**config.mk**
```make
export PLATFORM = asap7
export DESIGN_NAME = trng_controller
export DESIGN_NICKNAME = d
export VERILOG_FILES = /design/src/rtl/trng_pkg.sv /design/src/rtl/trng_controller_health.sv /design/src/rtl/trng_controller.sv
export SDC_FILE = /design/constraint.sdc
export NUM_CORES = 1
export LEC_CHECK = 0
export CAP_MARGIN = 20
export CELL_PAD_IN_SITES_DETAIL_PLACEMENT = 1
export CELL_PAD_IN_SITES_GLOBAL_PLACEMENT = 1
export CORE_MARGIN = 1
export CORE_UTILIZATION = 50
export CORNER = BC
export DETAILED_ROUTE_END_ITERATION = 10
export DONT_BUFFER_PORTS = 1
export PLACE_DENSITY = 0.89
export SLEW_MARGIN = 10
export SYNTH_ARGS = -nofsm -noshare
export SYNTH_HDL_FRONTEND = slang
export SYNTH_SLANG_ARGS = --single-unit
```
**constraint.sdc**
```tcl
# times in ps, capacitances in fF
create_clock -name clk -period 274 [get_ports clk]
set_input_delay 27.4 -clock clk [delete_from_list [all_inputs] [get_ports clk]]
set_output_delay 27.4 -clock clk [all_outputs]
set_load 0.5 [all_outputs]
```
**src/rtl/trng_pkg.sv**
```systemverilog
// Shared types and defaults for the TRNG controller and its health test.
package trng_pkg;

  localparam int WARMUP_BITS_DEF = 16;
  localparam int BIST_WINDOW_DEF = 64;
  localparam int ONES_MIN_DEF    = 20;
  localparam int ONES_MAX_DEF    = 44;
  localparam int REP_LIMIT_DEF   = 16;

  typedef enum logic [2:0] {
    S_IDLE,
    S_WARMUP,
    S_COLLECT,
    S_HOLD,
    S_FAULT
  } state_e;

  // Externally visible state code; WARMUP and COLLECT share one code.
  localparam logic [1:0] ST_IDLE   = 2'b00;
  localparam logic [1:0] ST_ACTIVE = 2'b01;
  localparam logic [1:0] ST_HOLD   = 2'b10;
  localparam logic [1:0] ST_FAULT  = 2'b11;

  function automatic logic [1:0] state_code(input state_e s);
    case (s)
      S_WARMUP, S_COLLECT: return ST_ACTIVE;
      S_HOLD:              return ST_HOLD;
      S_FAULT:             return ST_FAULT;
      default:             return ST_IDLE;
    endcase
  endfunction

endpackage

```
**src/rtl/trng_controller_health.sv**
```systemverilog
// Online health test: monobit count per window plus repetition-run detector.
module trng_health_test
  import trng_pkg::*;
#(
  parameter int BIST_WINDOW = BIST_WINDOW_DEF,
  parameter int ONES_MIN    = ONES_MIN_DEF,
  parameter int ONES_MAX    = ONES_MAX_DEF,
  parameter int REP_LIMIT   = REP_LIMIT_DEF
) (
  input  logic clk,
  input  logic rst_n,
  input  logic i_clear,
  input  logic i_enable,
  input  logic i_bit,
  input  logic i_valid,
  output logic o_fail
);

  localparam int WW = $clog2(BIST_WINDOW);

  logic [WW-1:0] r_win;
  logic [WW:0]   r_ones;
  logic [4:0]    r_run;
  logic          r_last;

  logic [WW:0]   w_ones_nx;
  logic [4:0]    w_run_nx;
  logic          w_win_end;
  logic          w_rep_fail;
  logic          w_mono_fail;

  // Next counter values and failure conditions for the bit being accepted.
  always_comb begin
    w_ones_nx = r_ones + (WW+1)'(i_bit);
    w_run_nx  = 5'd1;
    if (r_run != 5'd0 && i_bit == r_last)
      w_run_nx = (r_run >= 5'(REP_LIMIT)) ? 5'(REP_LIMIT) : r_run + 5'd1;
    w_win_end   = (r_win == WW'(BIST_WINDOW - 1));
    w_rep_fail  = (w_run_nx >= 5'(REP_LIMIT));
    w_mono_fail = w_win_end &&
                  ((w_ones_nx < (WW+1)'(ONES_MIN)) || (w_ones_nx > (WW+1)'(ONES_MAX)));
    o_fail      = i_enable & i_valid & (w_rep_fail | w_mono_fail);
  end

  // Counters are zero whenever disabled or cleared; windows restart on their own.
  always_ff @(posedge clk or negedge rst_n) begin
    if (!rst_n) begin
      r_win <= '0; r_ones <= '0; r_run <= '0; r_last <= 1'b0;
    end else if (i_clear || !i_enable) begin
      r_win <= '0; r_ones <= '0; r_run <= '0; r_last <= 1'b0;
    end else if (i_valid) begin
      r_run  <= w_run_nx;
      r_last <= i_bit;
      if (w_win_end) begin
        r_win  <= '0;
        r_ones <= '0;
      end else begin
        r_win  <= r_win + WW'(1);
        r_ones <= w_ones_nx;
      end
    end
  end

endmodule

```
**src/rtl/trng_controller.sv**
```systemverilog
// TRNG controller: warmup, byte assembly, hold/handshake, health-test fault handling.
module trng_controller
  import trng_pkg::*;
#(
  parameter int WARMUP_BITS = WARMUP_BITS_DEF,
  parameter int BIST_WINDOW = BIST_WINDOW_DEF,
  parameter int ONES_MIN    = ONES_MIN_DEF,
  parameter int ONES_MAX    = ONES_MAX_DEF,
  parameter int REP_LIMIT   = REP_LIMIT_DEF
) (
  input  logic       clk,
  input  logic       rst_n,
  input  logic [1:0] src_sel,
  input  logic       bist_en,
  input  logic       req,
  input  logic       req_ss,
  input  logic       bit_valid,
  input  logic       bit_in,
  input  logic       byte_ready,
  output logic [7:0] byte_out,
  output logic       byte_valid,
  output logic       unb_clear,
  output logic [1:0] state,
  output logic       bist_fail
);

  localparam int CW = $clog2(WARMUP_BITS + 1);

  state_e        r_state, w_state_nx;
  logic [1:0]    r_src_sel;
  logic          r_req_d, r_pending, r_warm_done, r_unb_clear;
  logic [CW-1:0] r_warm_cnt;
  logic [2:0]    r_bit_cnt;
  logic [6:0]    r_shift;
  logic [7:0]    r_byte_out;
  logic          r_byte_valid, r_bist_fail;

  logic w_src_chg, w_req_ev, w_pend, w_hs, w_acc_bit, w_fail, w_warm_last;

  assign w_src_chg   = (src_sel != r_src_sel);
  assign w_req_ev    = req_ss ? (req & ~r_req_d) : req;
  assign w_pend      = r_pending | w_req_ev;
  // A source change overrides a coincident handshake so the pending request survives.
  assign w_hs        = r_byte_valid & byte_ready & ~w_src_chg;
  assign w_acc_bit   = bit_valid & (r_state == S_COLLECT);
  assign w_warm_last = (r_warm_cnt == CW'(WARMUP_BITS - 1));

  trng_health_test #(
    .BIST_WINDOW(BIST_WINDOW), .ONES_MIN(ONES_MIN),
    .ONES_MAX(ONES_MAX), .REP_LIMIT(REP_LIMIT)
  ) u_health (
    .clk(clk), .rst_n(rst_n), .i_clear(w_src_chg), .i_enable(bist_en),
    .i_bit(bit_in), .i_valid(w_acc_bit), .o_fail(w_fail)
  );

  // State register.
  always_ff @(posedge clk or negedge rst_n) begin
    if (!rst_n) r_state <= S_IDLE;
    else        r_state <= w_state_nx;
  end

  // Next-state logic; a source change beats every other event.
  always_comb begin
    w_state_nx = r_state;
    if (w_src_chg) begin
      w_state_nx = w_pend ? S_WARMUP : S_IDLE;
    end else begin
      case (r_state)
        S_IDLE:    if (w_pend) w_state_nx = r_warm_done ? S_COLLECT : S_WARMUP;
        S_WARMUP:  if (bit_valid && w_warm_last) w_state_nx = S_COLLECT;
        S_COLLECT: if (w_fail) w_state_nx = S_FAULT;
                   else if (bit_valid && r_bit_cnt == 3'd7) w_state_nx = S_HOLD;
        S_HOLD:    if (w_hs) w_state_nx = w_req_ev ? S_COLLECT : S_IDLE;
        default:   w_state_nx = r_state;
      endcase
    end
  end

  // Datapath: request tracking, warmup count, byte assembly, fault flag.
  always_ff @(posedge clk or negedge rst_n) begin
    if (!rst_n) begin
      r_src_sel <= 2'b00; r_req_d <= 1'b0; r_pending <= 1'b0; r_unb_clear <= 1'b1;
      r_warm_done <= 1'b0; r_warm_cnt <= '0; r_bit_cnt <= '0; r_shift <= '0;
      r_byte_out <= '0; r_byte_valid <= 1'b0; r_bist_fail <= 1'b0;
    end else begin
      r_src_sel   <= src_sel;
      r_req_d     <= req;
      r_unb_clear <= w_src_chg;
      r_pending   <= (w_req_ev & (r_state != S_FAULT)) | (r_pending & ~w_hs);
      if (w_src_chg) begin
        r_warm_done <= 1'b0; r_warm_cnt <= '0; r_bit_cnt <= '0; r_shift <= '0;
        r_byte_valid <= 1'b0; r_bist_fail <= 1'b0;
      end else begin
        case (r_state)
          S_WARMUP: if (bit_valid) begin
            if (w_warm_last) begin
              r_warm_done <= 1'b1;
              r_warm_cnt  <= '0;
            end else begin
              r_warm_cnt <= r_warm_cnt + CW'(1);
            end
          end
          S_COLLECT: if (w_fail) begin
            r_bist_fail <= 1'b1; r_bit_cnt <= '0; r_shift <= '0; r_byte_valid <= 1'b0;
          end else if (bit_valid) begin
            if (r_bit_cnt == 3'd7) begin
              r_byte_out   <= {r_shift, bit_in};
              r_byte_valid <= 1'b1;
              r_bit_cnt    <= '0;
              r_shift      <= '0;
            end else begin
              r_shift   <= {r_shift[5:0], bit_in};
              r_bit_cnt <= r_bit_cnt + 3'd1;
            end
          end
          S_HOLD: if (w_hs) r_byte_valid <= 1'b0;
          default: ;
        endcase
      end
    end
  end

  assign byte_out   = r_byte_out;
  assign byte_valid = r_byte_valid;
  assign unb_clear  = r_unb_clear;
  assign bist_fail  = r_bist_fail;
  assign state      = state_code(r_state);

endmodule

```
**asap7_excerpts/config.mk**
```make
# Excerpt of asap7/config.mk
# The design's config.mk overrides what is set with ?=.
export DONT_USE_CELLS          = *x1p*_ASAP7* *xp*_ASAP7*
export DONT_USE_CELLS          += SDF* ICG*
export IO_PLACER_H             ?= M4
export IO_PLACER_V             ?= M5
export MIN_ROUTING_LAYER       ?= M2
export MIN_CLK_ROUTING_LAYER   ?= M4
export MAX_ROUTING_LAYER       ?= M7
```
**asap7_excerpts/tech.lef**
```lef
# Excerpt of asap7/lef/asap7_tech_1x_201209.lef
LAYER M1
  TYPE ROUTING ;
  DIRECTION VERTICAL ;
  PITCH 0.036 ;
  WIDTH 0.018 ;
END M1
LAYER M2
  TYPE ROUTING ;
  DIRECTION HORIZONTAL ;
  WIDTH 0.018 ;
  PITCH 0.045 0.036 ;
END M2
LAYER M3
  TYPE ROUTING ;
  DIRECTION VERTICAL ;
  PITCH 0.036 ;
  WIDTH 0.018 ;
END M3
LAYER M4
  TYPE ROUTING ;
  DIRECTION HORIZONTAL ;
  PITCH 0.048 ;
  WIDTH 0.024 ;
END M4
LAYER M5
  TYPE ROUTING ;
  DIRECTION VERTICAL ;
  PITCH 0.048 ;
  WIDTH 0.024 ;
END M5
LAYER M6
  TYPE ROUTING ;
  DIRECTION HORIZONTAL ;
  PITCH 0.064 ;
  WIDTH 0.032 ;
END M6
LAYER M7
  TYPE ROUTING ;
  DIRECTION VERTICAL ;
  PITCH 0.064 ;
  WIDTH 0.032 ;
  TYPE ROUTING ;
  DIRECTION VERTICAL ;
END M7
# Excerpt of asap7/lef/asap7sc7p5t_28_R_1x_220121a.lef
SITE asap7sc7p5t
  CLASS CORE ;
  SIZE 0.054 BY 0.270 ;
END asap7sc7p5t
```
**asap7_excerpts/setRC.tcl**
```tcl
# Excerpt of asap7/setRC.tcl
# kohm/um and fF/um, for estimates until the routed wires are extracted.
set_layer_rc -layer M2 -resistance 4.62311E-02 -capacitance 1.84542E-01
set_layer_rc -layer M3 -resistance 3.63251E-02 -capacitance 1.53955E-01
set_layer_rc -layer M4 -resistance 2.03083E-02 -capacitance 1.89434E-01
set_layer_rc -layer M5 -resistance 1.93005E-02 -capacitance 1.71593E-01
set_layer_rc -layer M6 -resistance 1.18619E-02 -capacitance 1.76146E-01
set_layer_rc -layer M7 -resistance 1.25311E-02 -capacitance 1.47030E-01
set_wire_rc -signal -resistance 3.23151E-02 -capacitance 1.73323E-01
set_wire_rc -clock -resistance 5.13971E-02 -capacitance 1.44549E-01
```
**asap7_excerpts/cells.lib**
```liberty
/* Parts of the Liberty data used for synthesis and timing (excerpt, values as in the source).
   Cells: for some kinds of gate, the type with the most instances after synthesis of the first run.
   It also covers part of the worst setup path after layout of the first run. Some of that path's
   arcs have their delay table, with only the index points near the path's slews and loads. Where
   several tables fit an arc's edges, the slowest sets its delay; tables that set no delay on this
   path are left out. The other tables are samples, cut to their first index points. All files have
   the units and conditions of the first. Other cells, attributes and tables are omitted. */
/* asap7/lib/NLDM/asap7sc7p5t_AO_RVT_FF_nldm_211120.lib.gz */
library (asap7sc7p5t_AO_RVT_FF_nldm_211120) {
  delay_model : table_lookup;
  capacitive_load_unit (1,ff);
  leakage_power_unit : "1pW";
  time_unit : "1ps";
  voltage_unit : "1V";
  input_threshold_pct_fall : 50;
  input_threshold_pct_rise : 50;
  nom_temperature : 0;
  nom_voltage : 0.77;
  output_threshold_pct_fall : 50;
  output_threshold_pct_rise : 50;
  slew_lower_threshold_pct_fall : 10;
  slew_lower_threshold_pct_rise : 10;
  slew_upper_threshold_pct_fall : 90;
  slew_upper_threshold_pct_rise : 90;
  operating_conditions (PVT_0P77V_0C) {
    process : 1;
    temperature : 0;
    voltage : 0.77;
  }
  lu_table_template (delay_template_7x7_x1) {
    variable_1 : input_net_transition;
    variable_2 : total_output_net_capacitance;
  }
  cell (AO21x1_ASAP7_75t_R) {
    area : 0.08748;
    pin (Y) {
      direction : output;
      function : "(A1 * A2) + (B)";
      max_capacitance : 46.08;
      timing () {
        related_pin : "B";
        timing_sense : positive_unate;
        timing_type : combinational;
        when : "(!A1 * A2)";
        cell_fall (delay_template_7x7_x1) {
          index_1 ("10, 20");
          index_2 ("0.72, 1.44, 2.88");
          values ( \
            "16.1007, 18.2854, 22.0666", \
            "18.1893, 20.3957, 24.1997" \
          );
        }
      }
    }
    pin (A1) {
      direction : input;
      capacitance : 0.620008;
    }
    pin (A2) {
      direction : input;
      capacitance : 0.634173;
    }
    pin (B) {
      direction : input;
      capacitance : 0.634463;
    }
  }
}
/* asap7/lib/NLDM/asap7sc7p5t_INVBUF_RVT_FF_nldm_220122.lib.gz */
library (asap7sc7p5t_INVBUF_RVT_FF_nldm_211120) {
  cell (INVx1_ASAP7_75t_R) {
    area : 0.04374;
    leakage_power () {
      value : 32.6162;
    }
    pin (Y) {
      direction : output;
      function : "!A";
      max_capacitance : 46.08;
    }
    pin (A) {
      direction : input;
      capacitance : 0.683716;
    }
  }
}
/* asap7/lib/NLDM/asap7sc7p5t_OA_RVT_FF_nldm_211120.lib.gz */
library (asap7sc7p5t_OA_RVT_FF_nldm_211120) {
  lu_table_template (delay_template_7x7_x1) {
    variable_1 : input_net_transition;
    variable_2 : total_output_net_capacitance;
  }
  cell (OA21x2_ASAP7_75t_R) {
    area : 0.10206;
    leakage_power () {
      value : 118.393;
    }
    pin (Y) {
      direction : output;
      function : "(A1 * B) + (A2 * B)";
      max_capacitance : 92.16;
      timing () {
        related_pin : "A1";
        timing_sense : positive_unate;
        timing_type : combinational;
        cell_fall (delay_template_7x7_x1) {
          index_1 ("10, 20");
          index_2 ("2.88, 5.76");
          values ( \
            "20.5361, 24.6566", \
            "22.7275, 26.8179" \
          );
        }
      }
      timing () {
        related_pin : "B";
        timing_sense : positive_unate;
        timing_type : combinational;
        when : "(A1 * !A2)";
        cell_rise (delay_template_7x7_x1) {
          index_1 ("5, 10, 20");
          index_2 ("1.44, 2.88, 5.76");
          values ( \
            "16.2206, 18.7715, 23.1502", \
            "17.1387, 19.688, 24.067", \
            "18.9316, 21.4773, 25.8598" \
          );
        }
      }
    }
    pin (A1) {
      direction : input;
      capacitance : 0.618357;
    }
    pin (A2) {
      direction : input;
      capacitance : 0.64849;
    }
    pin (B) {
      direction : input;
      capacitance : 0.636321;
    }
  }
}
/* asap7/lib/NLDM/asap7sc7p5t_SIMPLE_RVT_FF_nldm_211120.lib.gz */
library (asap7sc7p5t_SIMPLE_RVT_FF_nldm_250407) {
  lu_table_template (delay_template_7x7) {
    variable_1 : input_net_transition;
    variable_2 : total_output_net_capacitance;
  }
  cell (AND3x2_ASAP7_75t_R) {
    area : 0.10206;
    pin (Y) {
      direction : output;
      function : "(A * B * C)";
      max_capacitance : 92.16;
      timing () {
        related_pin : "C";
        timing_sense : positive_unate;
        timing_type : combinational;
        cell_fall (delay_template_7x7) {
          index_1 ("10, 20");
          index_2 ("11.52, 23.04");
          values ( \
            "27.597, 41.0761", \
            "30.8126, 44.3059" \
          );
        }
      }
    }
    pin (A) {
      direction : input;
      capacitance : 0.654126;
    }
    pin (B) {
      direction : input;
      capacitance : 0.612335;
    }
    pin (C) {
      direction : input;
      capacitance : 0.645518;
    }
  }
  cell (NAND2x1_ASAP7_75t_R) {
    area : 0.08748;
    pin (Y) {
      direction : output;
      function : "(!A) + (!B)";
      max_capacitance : 46.08;
      timing () {
        related_pin : "B";
        timing_sense : negative_unate;
        timing_type : combinational;
        cell_rise (delay_template_7x7) {
          index_1 ("20, 40, 80");
          index_2 ("0.72, 1.44");
          values ( \
            "10.0462, 12.84", \
            "13.3297, 16.99", \
            "18.2496, 23.0692" \
          );
        }
      }
    }
    pin (A) {
      direction : input;
      capacitance : 1.07898;
    }
    pin (B) {
      direction : input;
      capacitance : 1.08055;
    }
  }
  cell (OR3x1_ASAP7_75t_R) {
    area : 0.08748;
    pin (Y) {
      direction : output;
      function : "(A) + (B) + (C)";
      max_capacitance : 46.08;
      timing () {
        related_pin : "A";
        timing_sense : positive_unate;
        timing_type : combinational;
        cell_fall (delay_template_7x7) {
          index_1 ("10, 20, 40");
          index_2 ("1.44, 2.88");
          values ( \
            "21.7854, 26.045", \
            "24.6317, 28.8915", \
            "29.1725, 33.542" \
          );
        }
      }
    }
    pin (A) {
      direction : input;
      capacitance : 0.653695;
    }
    pin (B) {
      direction : input;
      capacitance : 0.613187;
    }
    pin (C) {
      direction : input;
      capacitance : 0.646268;
    }
  }
}
/* asap7/lib/NLDM/asap7sc7p5t_SEQ_RVT_FF_nldm_220123.lib */
library (asap7sc7p5t_SEQ_RVT_FF_nldm_220123) {
  lu_table_template (delay_template_7x7) {
    variable_1 : input_net_transition;
    variable_2 : total_output_net_capacitance;
  }
  power_lut_template (passive_power_template_7x1) {
    variable_1 : input_transition_time;
  }
  cell (DFFASRHQNx1_ASAP7_75t_R) {
    area : 0.37908;
    leakage_power () {
      value : 190.671;
    }
    pin (QN) {
      direction : output;
      function : "IQN";
      max_capacitance : 46.08;
      timing () {
        related_pin : "CLK";
        timing_sense : non_unate;
        timing_type : rising_edge;
        cell_fall (delay_template_7x7) {
          index_1 ("20, 40");
          index_2 ("2.88, 5.76");
          values ( \
            "51.0991, 60.73", \
            "55.2367, 64.8754" \
          );
        }
      }
    }
    pin (CLK) {
      direction : input;
      capacitance : 0.503152;
      internal_power () {
        when : "(!D * !RESETN * !SETN * !QN)";
        rise_power (passive_power_template_7x1) {
          index_1 ("5, 10");
          values ( \
            "0.3345, 0.32966" \
          );
        }
      }
    }
    pin (D) {
      direction : input;
      capacitance : 0.623429;
    }
    pin (RESETN) {
      direction : input;
      capacitance : 0.802909;
    }
    pin (SETN) {
      direction : input;
      capacitance : 1.16446;
    }
    ff (IQN,IQNN) {
      clear : "!SETN";
      clocked_on : "CLK";
      next_state : "!D";
      preset : "!RESETN";
    }
  }
}
```
### After elaboration in Yosys (flattened, before gate mapping)

Cells that the tools add are included.

* add/sub/neg operators: 5
* order comparisons: 4
* equal/unequal tests: 16
* muxes and demuxes: 51
* bitwise operators: 15
* reduce and logical (&&, ||, !) cells: 26

Operator list (number)
* 7-bit two-way mux: 8
* 5-bit two-way mux: 8
* 3-bit two-way mux: 11
* 6-bit two-way mux: 3
* 1-bit two-way mux: 16
* 3-bit case mux with 4 select lines: 1
* 2-bit nonzero test: 6
* 5-bit by 1-bit adder with 5-bit output (second input constant): 2
* 5-bit >= comparator (second input constant): 2
* 5-bit AND reduction: 2
* 5-bit nonzero test: 2
* 3-bit by 2-bit != test with 1-bit output (second input constant): 3
* 1-bit AND: 8
* 4-bit by 1-bit != test with 1-bit output (second input constant): 2
* 7-bit by 1-bit adder with 7-bit output: 1
* 7-bit by 6-bit > comparator with 1-bit output (second input constant): 1
* 7-bit by 5-bit less-than comparator with 1-bit output (second input constant): 1
* 6-bit by 1-bit adder with 6-bit output (second input constant): 1
* 3-bit by 2-bit == test with 1-bit output (second input constant): 2
* 3-bit == test (second input constant): 2
* 6-bit == test (second input constant): 1
* 2-bit case mux with 3 select lines: 1
* 2-bit AND reduction: 3
* 3-bit nonzero test: 2
* 18 further kinds: 28

* bits in registers: 53
* bits of input ports: 10
* output and inout bits: 13
* logic and storage cells: 133

### Depth between registers and ports, before layout

Gate-level depths: netlist of the first run.

* word-level depth: 9
* mapped depth: 10
* depth with buffers taken out: 7

### Modules after synthesis

Synthesis of the first run repeated with hierarchy kept, for this count alone.

* cell total of the unflattened synthesis: 290
* area total of the unflattened synthesis: 42.982 um2

By module, submodules not included
* trng_controller: times used 1, cells an instance 169, area an instance 25.573 um2, sequential area each 12.889 um2
* trng_health_test: times used 1, cells an instance 121, area an instance 17.409 um2, sequential area each 7.203 um2

### Least setup slack after synthesis of the first run

OpenSTA, ideal clock, no wires.

* kind: register to register
* start: reg u_health.r_win[0]
* end: reg r_byte_out[4], in the netlist byte_out[4]
* library setup time: 14.6 ps
* arrival time: 223.8 ps
* data required time: 259.4 ps
* slack: 35.6 ps
* stages on the path, launching flop included: 10
* path buffers: 2
* clock period less this slack: 238.4 ps
* cell sequence: DFFASRHQNx1 OR3x1 OR4x1 AO21x1 OA21x2 AND3x2 BUFx6f BUFx12f NAND2x1 OA21x2

* word-level cells in the longest chain between the ends: 6

Ends and longest elaborated chain
* start, declared: RTL line trng_controller_health.sv:21 `logic [WW-1:0] r_win;`
* start signal, assigned: RTL line trng_controller_health.sv:58 `r_win <= r_win + WW'(1);`
* 6-bit == test: RTL line trng_controller_health.sv:38 `w_win_end = (r_win == WW'(BIST_WINDOW - 1));`
* 1-bit logical AND: RTL line trng_controller_health.sv:40 `w_mono_fail = w_win_end &&`
* 1-bit bitwise OR: RTL line trng_controller_health.sv:42 `o_fail = i_enable & i_valid & (w_rep_fail | w_mono_fail);`
* 1-bit AND: RTL line trng_controller_health.sv:42
* 1-bit inverter (no source line)
* 5-bit AND reduction (no source line)
* end signal, assigned: RTL line trng_controller.sv:107 `r_byte_out <= {r_shift, bit_in};`
* end, declared: RTL line trng_controller.sv:35 `logic [7:0] r_byte_out;`

No other way between the ends.
A chain may end at the register's enable or synchronous reset.

### Worst setup path in the final report of the first run

* start: reg u_health.r_win[0]
* end: reg r_byte_out[6], in the netlist byte_out[6]

The elaborated chain is that of the path after synthesis.

### The excerpt's cells in the synthesized netlist of the first run

Instances and area
* DFFASRHQNx1: number 53, area of all instances 20.091 um2
* INVx1: number 31, area of all instances 1.356 um2
* OA21x2: number 24, area of all instances 2.449 um2
* AO21x1: number 23, area of all instances 2.012 um2
* NAND2x1: number 18, area of all instances 1.575 um2
* OR3x1: number 15, area of all instances 1.312 um2
* AND3x2: number 1, area of all instances 0.102 um2
* other types (26): number 112, area of all instances 12.189 um2
* total: number 277, area of all instances 41.086 um2

### Cell delays on the worst setup path of the routed design of the first run

With extracted wires. A load is pins plus wire; the timer also models wire resistance, so a delay can differ from the table's value at that load.

* kind: register to register
* launch clock arrival: 43.1 ps

Arcs
* DFFASRHQNx1: pins CLK -> QN, edge in and out rise -> fall, input wire delay 0.0 ps, input slew 35.5 ps, fanout 5, output load 4.45 fF, cell delay 59.4 ps
* OR3x1: pins A -> Y, edge in and out fall -> fall, input wire delay 0.2 ps, input slew 36.2 ps, fanout 3, output load 2.19 fF, cell delay 30.5 ps
* OR4x1: pins D -> Y, edge in and out fall -> fall, input wire delay 0.1 ps, input slew 16.7 ps, fanout 3, output load 2.55 fF, cell delay 33.7 ps
* AO21x1: pins B -> Y, edge in and out fall -> fall, input wire delay 0.1 ps, input slew 20.0 ps, fanout 2, output load 2.03 fF, cell delay 21.9 ps
* OA21x2: pins A1 -> Y, edge in and out fall -> fall, input wire delay 0.1 ps, input slew 13.8 ps, fanout 8, output load 5.68 fF, cell delay 24.9 ps
* AND3x2: pins C -> Y, edge in and out fall -> fall, input wire delay 0.9 ps, input slew 19.6 ps, fanout 15, output load 13.75 fF, cell delay 32.5 ps
* NAND2x1: pins B -> Y, edge in and out fall -> rise, input wire delay 1.4 ps, input slew 39.7 ps, fanout 1, output load 0.81 fF, cell delay 13.7 ps
* OA21x2: pins B -> Y, edge in and out rise -> rise, input wire delay 0.1 ps, input slew 15.9 ps, fanout 1, output load 0.74 fF, cell delay 16.9 ps

* arrival time: 279.7 ps
* data required time: 303.7 ps
* slack: 24.1 ps

==> results.json, run 1 <==
{
  "cp-startpoint": "u_health.r_win[0]",
  "syn_to_final_growth_pct": 12.1,
  "fin_area_um2": 46.1,
  "mostFrequentLayoutCells": "DFFASRHQNx1, TIEHIx1, INVx1, OA21x2, AO21x1",
  "vias": 2765,
  "rows": 33,
  "antenna_cells": 0,
  "critPathMaxFanout": 15,
  "use_m2_pct": 18.2,
  "reg2reg_slack_ps": 24,
  "cts_inserted_buffers": 5,
  "wire_per_inst_um": 1.81,
  "maxCapViolations": 0,
  "die_x_um": 11.1,
  "ys_async_sr_fraction_pct": 100,
  "finalWirelength_um": 740,
  "m3_usage_pct": 15.8,
  "rsz0062_at_grt": "false",
  "setup_viol": 0,
  "clk_pin_slew_worst_paths_ps": 36,
  "grt_pass1_vias": 2649,
  "critical_path_class": "flop to flop",
  "grt_util_m4_pct": 1.81,
  "drtIter0Drc": 81,
  "portBuffers": 0,
  "p_per_area_mw_per_mm2": 9520,
  "cts.sinks": 53,
  "fmax_mhz": 4000,
  "p_switching_mw": 0.173,
  "die-area_um2": 122,
  "run_status": "finished clean",
  "grt_pass1_wl_mm": 1.25,
  "slew-limit-headroom_pct": 46.9,
  "synth_area_per_cell_um2": 0.148,
  "regToRegStartpoint": "u_health.r_win[0]",
  "grtUsageTotal_pct": 7.74,
  "grt_overflow": 0,
  "cts_buffer_depth": 2,
  "io_pins": 23,
  "ys_ff_latch": 53,
  "core_area_um2": 80.4,
  "combPwrFrac_pct": 26.2,
  "power_frac_seq_pct": 44.1,
  "synth_cell_types": 33,
  "clock_latency_ps": 44,
  "whs_ps": 2.75,
  "start_kind": "flop",
  "fin_crit_sh_pct": 91.2,
  "drc_errors": 0,
  "dpl.hpwl_um": 531,
  "antenna_left": 0,
  "grt-busiest-layer": "M2",
  "worst_clock_skew_ps": 5.72,
  "viasPerCell": 6.76,
  "internal_power_mw": 0.266,
  "sw_frac_of_total_pct": 39.4,
  "critPathCapture": "byte_out[6]",
  "power.share.clock_pct": 29.7,
  "fp.dieH_um": 11.1,
  "worst_setup_path_end_kind": "flop",
  "syn_inst": 277,
  "place_congestion": 0.531,
  "yosys_warnings": 1,
  "drt_pass1_iterations": 4,
  "ys.flop_type": "DFFASRHQNx1",
  "crit_arrival_ps": 280,
  "synth.top_cells.by_area": "DFFASRHQNx1, OA21x2, AO21x1, NAND2x1, OAI22x1",
  "final_max_slew_viol_count": 0,
  "ir_worst_vdd_mv": 3.62,
  "tns_ps": 0,
  "min_path_type": "primary input to flop",
  "fin_crit_ps": 250,
  "worst_pin_slew_ps": 170,
  "power_mw": 0.438,
  "reg2regPathDepth": 7,
  "drive_gt1_share_pct": 23.9,
  "cts_tree": "done",
  "grt_max_degree": 54,
  "worstReg2RegEnd": "byte_out[6]",
  "cts_root_buf": "BUFx2",
  "htree_levels": 2,
  "ys_seq_area_share_pct": 48.9,
  "finalNetCount": 352,
  "synth_area_um2": 41.1,
  "hold_violations": 0,
  "synth_top_area_share_pct": 48.9,
  "leakagePower_nw": 21.0,
  "initial_core_util_pct": 51.1,
  "post_dp_cell_area_um2": 44.4,
  "synth_top_area_cell": "DFFASRHQNx1",
  "required_ps": 304,
  "postCtsResizedCells": 0
}
flip-flops by register name, indices dropped and copies added, names as in the netlist:
register	flops
r_bit_cnt	3
unb_clear	1
u_health.r_last	1
u_health.r_ones	7
r_warm_cnt	5
u_health.r_run	5
r_shift	7
bist_fail	1
u_health.r_win	6
r_warm_done	1
r_state	3
r_src_sel	2
byte_out	8
r_pending	1
byte_valid	1
r_req_d	1
critical path: stages, from the launching register on:
cell and delay [ps]:
DFFASRHQNx1 59, OR3x1 30, OR4x1 34, AO21x1 22, OA21x2 25, AND3x2 33
NAND2x1 14, OA21x2 17
worst min path at each step:
| stage | slack (ps) | cells after the start | endpoint | start |
|---|---|---|---|---|
| 6_report | 3 | 3 | r_src_sel[0] | src_sel[0] |
| 3_5_place_dp | 11 | 0 | byte_out[5] | rst_n |
| 2_1_floorplan | 2 | 0 | unb_clear | rst_n |
| 5_1_grt | 2 | 3 | r_src_sel[1] | src_sel[1] |
| 3_3_place_gp | 12 | 0 | byte_out[5] | rst_n |
| 4_1_cts | 1 | 3 | byte_valid | byte_ready |
stage by stage:
stage	utilization [%]	std cells	setup WS, ps
final	57.3	409	24.1
after global routing	57.3	409	15.4
after CTS	57.2	408	24.8
after detailed placement	55.2	386	31.6
after global placement	55.2	386	36.8
after floorplan	-	329	35.6
power by group through the flow:
| stage | Combinational [mW] | Sequential, mW | Clock, mW |
|---|---|---|---|
| after CTS | 0.114 | 0.193 | 0.133 |
| after global routing | 0.121 | 0.194 | 0.140 |
| after global placement | 0.102 | 0.199 | 0 |
| after floorplan | 0.0960 | 0.197 | 0 |
| after detailed placement | 0.103 | 0.199 | 0 |
| final | 0.115 | 0.193 | 0.130 |
final cells by class:
type	instances	area [µm²]
clock buffers	6	0.437
fillers	559	34.3
tie cells	53	2.32
repair buffers	17	1.27
well taps	66	1.92
flip-flops and latches	53	20.1
clock inverters	2	0.175
multi-input cells	180	18.4
inverters	32	1.41
metal layers:
metal / vias up / wire length (µm)
M1: 1027 / -
M2: 1537 / 260
M3: 184 / 378
M4: 17 / 77
M5: 0 / 23
M6: 0 / 0
M7: - / 0
synthesized netlist by cell type, types with 3 or more instances:
master and instances:
OR3x1 15, OAI21x1 11, OAI22x1 10, NOR2x1 9, AND4x1 3, AO32x1 5, INVx1 31, OA21x2 24
OR2x2 11, XOR2x2 5, AND2x2 10, BUFx2 6, BUFx3 3, DFFASRHQNx1 53, AOI21x1 5, AO21x1 23
AND3x1 15, NAND2x1 18, OR4x1 3
logic make-up after synthesis:
group,after synthesis,share of synthesized area (%)
buf+inv,43,6.14
simple gates,89,19.7
flops,53,48.9
compound gates,85,22.9
xor+xnor,6,2.34
other cells,1,0.106
what timing repair did:
action / in CTS / in global routing
endpoints found under the hold margin: 64 / 1
setup buffers: 0 / 0
hold buffers: 14 / 1
Power figures use the tool's default switching activity.
==> run 2, diff against run 1 <==
- REMOVE_ABC_BUFFERS: default -> 1
==> run 2 against run 1 <==
  * Critical path depth stayed put
  * Largest cell class unchanged
  * Core utilization rose by 0.18 points
  * Global-route usage increased by 0.32 points
  * Flip-flop and latch count unchanged
  * Via count fell by 0.65%
  * Cell area rose by 0.32%
  * Die area unchanged
  * Power is 4.5% higher
  * Setup slack worse by 1.7 ps
  * Wire length grew 4.2%
  * Largest power group unchanged
  * Maximum frequency fell by 0.69%
  * Sequential power about the same
==> results.json, run 2 (same netlist as run 1, synthesis figures left out) <==
{
  "run_status": "finished clean",
  "grt_pass1_wl_mm": 1.28,
  "rsz0062_at_grt": "false",
  "fin_crit_sh_pct": 91.9,
  "fp.dieH_um": 11.1,
  "vias": 2747,
  "viasPerCell": 6.72,
  "hold_violations": 0,
  "core_area_um2": 80.4,
  "cts_root_buf": "BUFx2",
  "leakagePower_nw": 21.2,
  "final_max_slew_viol_count": 0,
  "grt_pass1_vias": 2637,
  "finalWirelength_um": 771,
  "syn_to_final_growth_pct": 12.5,
  "clk_pin_slew_worst_paths_ps": 35,
  "maxCapViolations": 0,
  "slew-limit-headroom_pct": 39.4,
  "p_per_area_mw_per_mm2": 9910,
  "whs_ps": 2.10,
  "portBuffers": 0,
  "largest_register_ffs": 8,
  "finalNetCount": 352,
  "drt_pass1_iterations": 4,
  "wire_per_inst_um": 1.89,
  "worst_setup_path_end_kind": "flop",
  "drtIter0Drc": 61,
  "grtUsageTotal_pct": 8.06,
  "power_mw": 0.458,
  "grt_max_degree": 54,
  "die_x_um": 11.1,
  "grt_overflow": 0,
  "tns_ps": 0,
  "place_congestion": 0.535,
  "critPathMaxFanout": 15,
  "crit_top_cell": "OA21x2",
  "worst_pin_slew_ps": 194,
  "initial_core_util_pct": 51.1,
  "antenna_left": 0,
  "mostFrequentLayoutCells": "DFFASRHQNx1, TIEHIx1, INVx1, OA21x2, AO21x1",
  "clock_latency_ps": 44,
  "setup_viol": 0,
  "htree_levels": 2,
  "fin_area_um2": 46.2,
  "drc_errors": 0,
  "crit_family": "simple AND/OR/NAND/NOR gates",
  "antenna_cells": 0,
  "start_kind": "flop",
  "drive_gt1_share_pct": 23.9,
  "ir_worst_vdd_mv": 3.24,
  "die-area_um2": 122,
  "min_path_type": "primary input to flop",
  "max_stage_delay_ps": 59,
  "postCtsResizedCells": 0,
  "crit_arrival_ps": 283,
  "fmax_mhz": 3970,
  "post_dp_cell_area_um2": 44.4,
  "dpl.hpwl_um": 550,
  "fin_crit_ps": 252,
  "seq_area_um2": 20.1,
  "cts_tree": "done",
  "critical_path_class": "flop to flop",
  "reg2reg_slack_ps": 22,
  "path_cells": "OR3x1 -> OR4x1 -> AO21x1 -> OA21x2 -> AND3x2 -> NAND2x1 -> OA21x2",
  "utilization_pct": 57.5,
  "multiInputGateArea_um2": 18.4,
  "cts.sinks": 53,
  "cts_buffer_depth": 2,
  "slowest_stage": "DFFASRHQNx1",
  "required_ps": 306,
  "cts_inserted_buffers": 5,
  "io_pins": 23,
  "fillCellCount": 566,
  "rows": 33,
  "worst_clock_skew_ps": 5.37,
  "critical_path_buf_inv_count": 0
}
run 2: layer usage:
layer  track usage [%]  vias to the layer above  share of wire [%]  routed length (µm)
M5                1.71                        0                2.6                  20
M7                   0                        -                  0                   0
M6                   0                        0                  0                   0
M1                   -                     1027                  -                   -
M3                18.7                      124                 56                 428
M4                1.68                       21                6.6                  51
M2                16.9                     1575                 35                 271
run 2: area by class of cell:
| cell class | count | share of cell area, % |
|---|---|---|
| clock buffers | 6 | 1.29 |
| clock inverters | 2 | 0.316 |
| inverters | 32 | 3.06 |
| multi-input cells | 180 | 39.9 |
| flip-flops and latches | 53 | 43.5 |
| well taps | 66 | 4.17 |
| tie cells | 53 | 5.02 |
| repair buffers | 17 | 2.78 |
run 2: report_power, final:
part           leakage (nW)  switching (mW)  internal, mW
combinational          15.2          0.0670        0.0485
clock                 0.544          0.0946        0.0545
sequential             5.44          0.0105         0.183
total                  21.2           0.172         0.286
run 2: stage by stage:
step                      setup slack (ps)  cells
after floorplan                       42.3    318
after global placement                36.4    387
after detailed placement              29.4    387
after CTS                             24.4    407
after global routing                  15.2    409
final                                 22.3    409
run 2: worst reg2reg max path, delay by kind of cell (launching register included):
kind,cells,stage delay (ps)
AND/OR/NAND/NOR,4,116
flip-flops,1,59
AO/OA/AOI/OAI,3,64
run 2: path summary, 6_finish.rpt:
| check | start | to | depth (start not counted) |
|---|---|---|---|
| setup / recovery | u_health.r_win[0] | byte_out[1] | 7 |
| hold / removal | byte_ready | byte_valid | 3 |
| setup reg to reg | u_health.r_win[0] | byte_out[1] | 7 |
| hold reg to reg | r_warm_done | r_warm_done | 1 |
| max in group asynchronous | rst_n | unb_clear | 1 |
| min in group asynchronous | rst_n | u_health.r_win[3] | 1 |
run 2: repair_timing:
item,in CTS,in global routing
setup buffers,0,0
hold buffers,12,2
hold endpoints to repair,63,2
==> run 3, diff against run 2 <==
- ABC_AREA: default -> 1
- PLACE_DENSITY: 0.89 -> 0.9
==> run 3 against run 2 <==
  * Worst hold slack improved by 0.28 ps
  * Setup slack worse by 22 ps
  * Largest power group unchanged
  * Final cell count up 16%
  * Largest cell class is now multi-input gates
  * Global-route usage grew 0.41 points
  * Critical path type unchanged
  * Critical endpoint is now byte_out[2]
  * Sequential power up 17%
  * Synthesized cell count is 11% higher
==> results.json, run 3 <==
{
  "ir_worst_vdd_mv": 3.40,
  "start_kind": "flop",
  "cts_inserted_buffers": 5,
  "final_cells": 473,
  "whs_ps": 2.38,
  "fillCellCount": 632,
  "yosys_warnings": 1,
  "cts_root_buf": "BUFx2",
  "fp.dieH_um": 11.4,
  "io_pins": 23,
  "p_per_area_mw_per_mm2": 10500,
  "cts_tree": "done",
  "place_congestion": 0.524,
  "critPathCapture": "byte_out[2]",
  "clk_pin_slew_worst_paths_ps": 45,
  "regToRegStartpoint": "u_health.r_ones[0]",
  "ys_ff_latch": 53,
  "ys_seq_area_share_pct": 45.6,
  "seq_area_um2": 20.1,
  "required_ps": 310,
  "finalNetCount": 414,
  "reg2regPathDepth": 14,
  "synth.top_cells.by_area": "DFFASRHQNx1, OAI21x1, INVx1, NAND2x1, NOR2x1",
  "largest_register_ffs": 8,
  "drtIter0Drc": 55,
  "wl_m3_um": 483,
  "critPathMaxFanout": 8,
  "drt_pass1_iterations": 3,
  "syn_to_final_growth_pct": 19.6,
  "fin_crit_ps": 274,
  "drive_gt1_share_pct": 25.2,
  "setup_viol": 0,
  "dr_wl_m4_um": 55,
  "cts_buffer_depth": 2,
  "hold_violations": 0,
  "critical_path_class": "flop to flop",
  "antenna_cells": 0,
  "die_x_um": 11.4,
  "cp-startpoint": "u_health.r_ones[0]",
  "grt_pass1_vias": 2912,
  "dpl.hpwl_um": 625,
  "worstReg2RegEnd": "byte_out[2]",
  "cts.sinks": 53,
  "clock_latency_ps": 48,
  "synth_area_um2": 44.1,
  "run_status": "finished clean",
  "grt_overflow": 0,
  "crit_arrival_ps": 309,
  "worst_setup_path_end_kind": "flop",
  "min_path_type": "primary input to flop",
  "dpl.cell_count": 436,
  "synth_top_area_share_pct": 45.6,
  "htree_levels": 2,
  "reg2reg_slack_ps": 0.4,
  "fmax_mhz": 3650,
  "multiInputGateArea_um2": 21.3,
  "initial_core_util_pct": 51.4,
  "rows": 34,
  "maxCapViolations": 0,
  "slew-limit-headroom_pct": 44.2,
  "final_max_slew_viol_count": 0,
  "die-area_um2": 130,
  "antenna_left": 0,
  "drc_errors": 0,
  "portBuffers": 0,
  "wl_m2_um": 302,
  "fin_crit_sh_pct": 99.9,
  "grt_pass1_wl_mm": 1.40,
  "rsz0062_at_grt": "true",
  "synth_top_area_cell": "DFFASRHQNx1",
  "finalWirelength_um": 856,
  "grtUsageTotal_pct": 8.47,
  "ys.flop_type": "DFFASRHQNx1",
  "leakagePower_nw": 26.4,
  "core_area_um2": 85.8,
  "synth_common_cells": "DFFASRHQNx1, INVx1, OAI21x1",
  "worst_clock_skew_ps": 7.57,
  "vias": 3004,
  "syn_inst": 308,
  "viasPerCell": 6.35,
  "mostFrequentLayoutCells": "INVx1, DFFASRHQNx1, TIEHIx1, OAI21x1, BUFx2",
  "synth_cell_types": 31,
  "worst_pin_slew_ps": 179,
  "wire_per_inst_um": 1.81,
  "ys_async_sr_fraction_pct": 100,
  "grt_max_degree": 54,
  "synth_area_per_cell_um2": 0.143
}
[run 3: cells by family after synthesis]
| family | Yosys count | synth area share, % |
|---|---|---|
| XOR/XNOR | 9 | 3.31 |
| flip-flops | 53 | 45.6 |
| buffers and inverters | 59 | 6.68 |
| AO/OA/AOI/OAI | 82 | 20.5 |
| AND/OR/NAND/NOR | 104 | 23.8 |
| other | 1 | 0.0992 |
[run 3: critical path, stage by stage, from the launching register on]
cell,delay (ps)
DFFASRHQNx1,58
INVx1,15
NAND2x2,17
XNOR2x2,29
AND2x2,17
NOR2x1,8
OAI21x1,12
INVx2,8
OAI21x1,8
AOI21x1,16
NOR2x2,17
NAND2x2,18
BUFx12f,17
NAND2x1,10
OAI21x1,6
[run 3: routing by layer]
layer	track usage, %	vias up	part of all wire [%]
M3	19.1	115	56
M5	1.69	0	1.8
M7	0	-	0
M4	2.08	16	6.4
M2	18.0	1732	35
M1	-	1141	-
M6	0	0	0
[run 3: worst min path at each step]
stage | start | to | slack (ps) | cells past startpoint
final | bit_in | u_health.r_ones[3] | 2 | 3
after CTS | bit_in | u_health.r_ones[1] | 0.1 | 3
after floorplan | rst_n | unb_clear | 2 | 0
after global placement | rst_n | r_warm_cnt[4] | 12 | 0
after detailed placement | rst_n | r_warm_cnt[3] | 12 | 0
after global routing | req | r_req_d | 1 | 3
[run 3: through the flow]
step	total power [mW]	cell area [µm²]	utilization [%]	setup slack (ps)	TNS [ps]
after detailed placement	0.393	49.0	57.1	6.79	0
after global routing	0.571	52.7	61.5	-7.37	-59.3
after floorplan	0.370	46.0	-	-7.83	-54.2
final	0.554	52.7	61.5	0.370	0
after global placement	0.389	49.0	57.1	12.5	0
after CTS	0.552	51.7	60.3	1.16	0
[run 3: final cells by class]
class	instances	share of cell area [%]
multi-input cells	195	40.4
clock buffers	5	0.691
inverters	56	4.81
tie cells	53	4.40
repair buffers	40	6.39
flip-flops and latches	53	38.1
well taps	68	3.76
clock inverters	3	1.47
[run 3: report_power, final]
part,internal [mW],switching [mW]
logic,0.0726,0.105
clock network,0.0385,0.112
registers,0.204,0.0214
total,0.315,0.238
[run 3: timing repair]
item	in CTS	in global routing
resized for setup	0	6
setup buffers	0	6
hold buffers	22	0
endpoints found under the hold margin	67	0
endpoints found under the setup margin	0	15
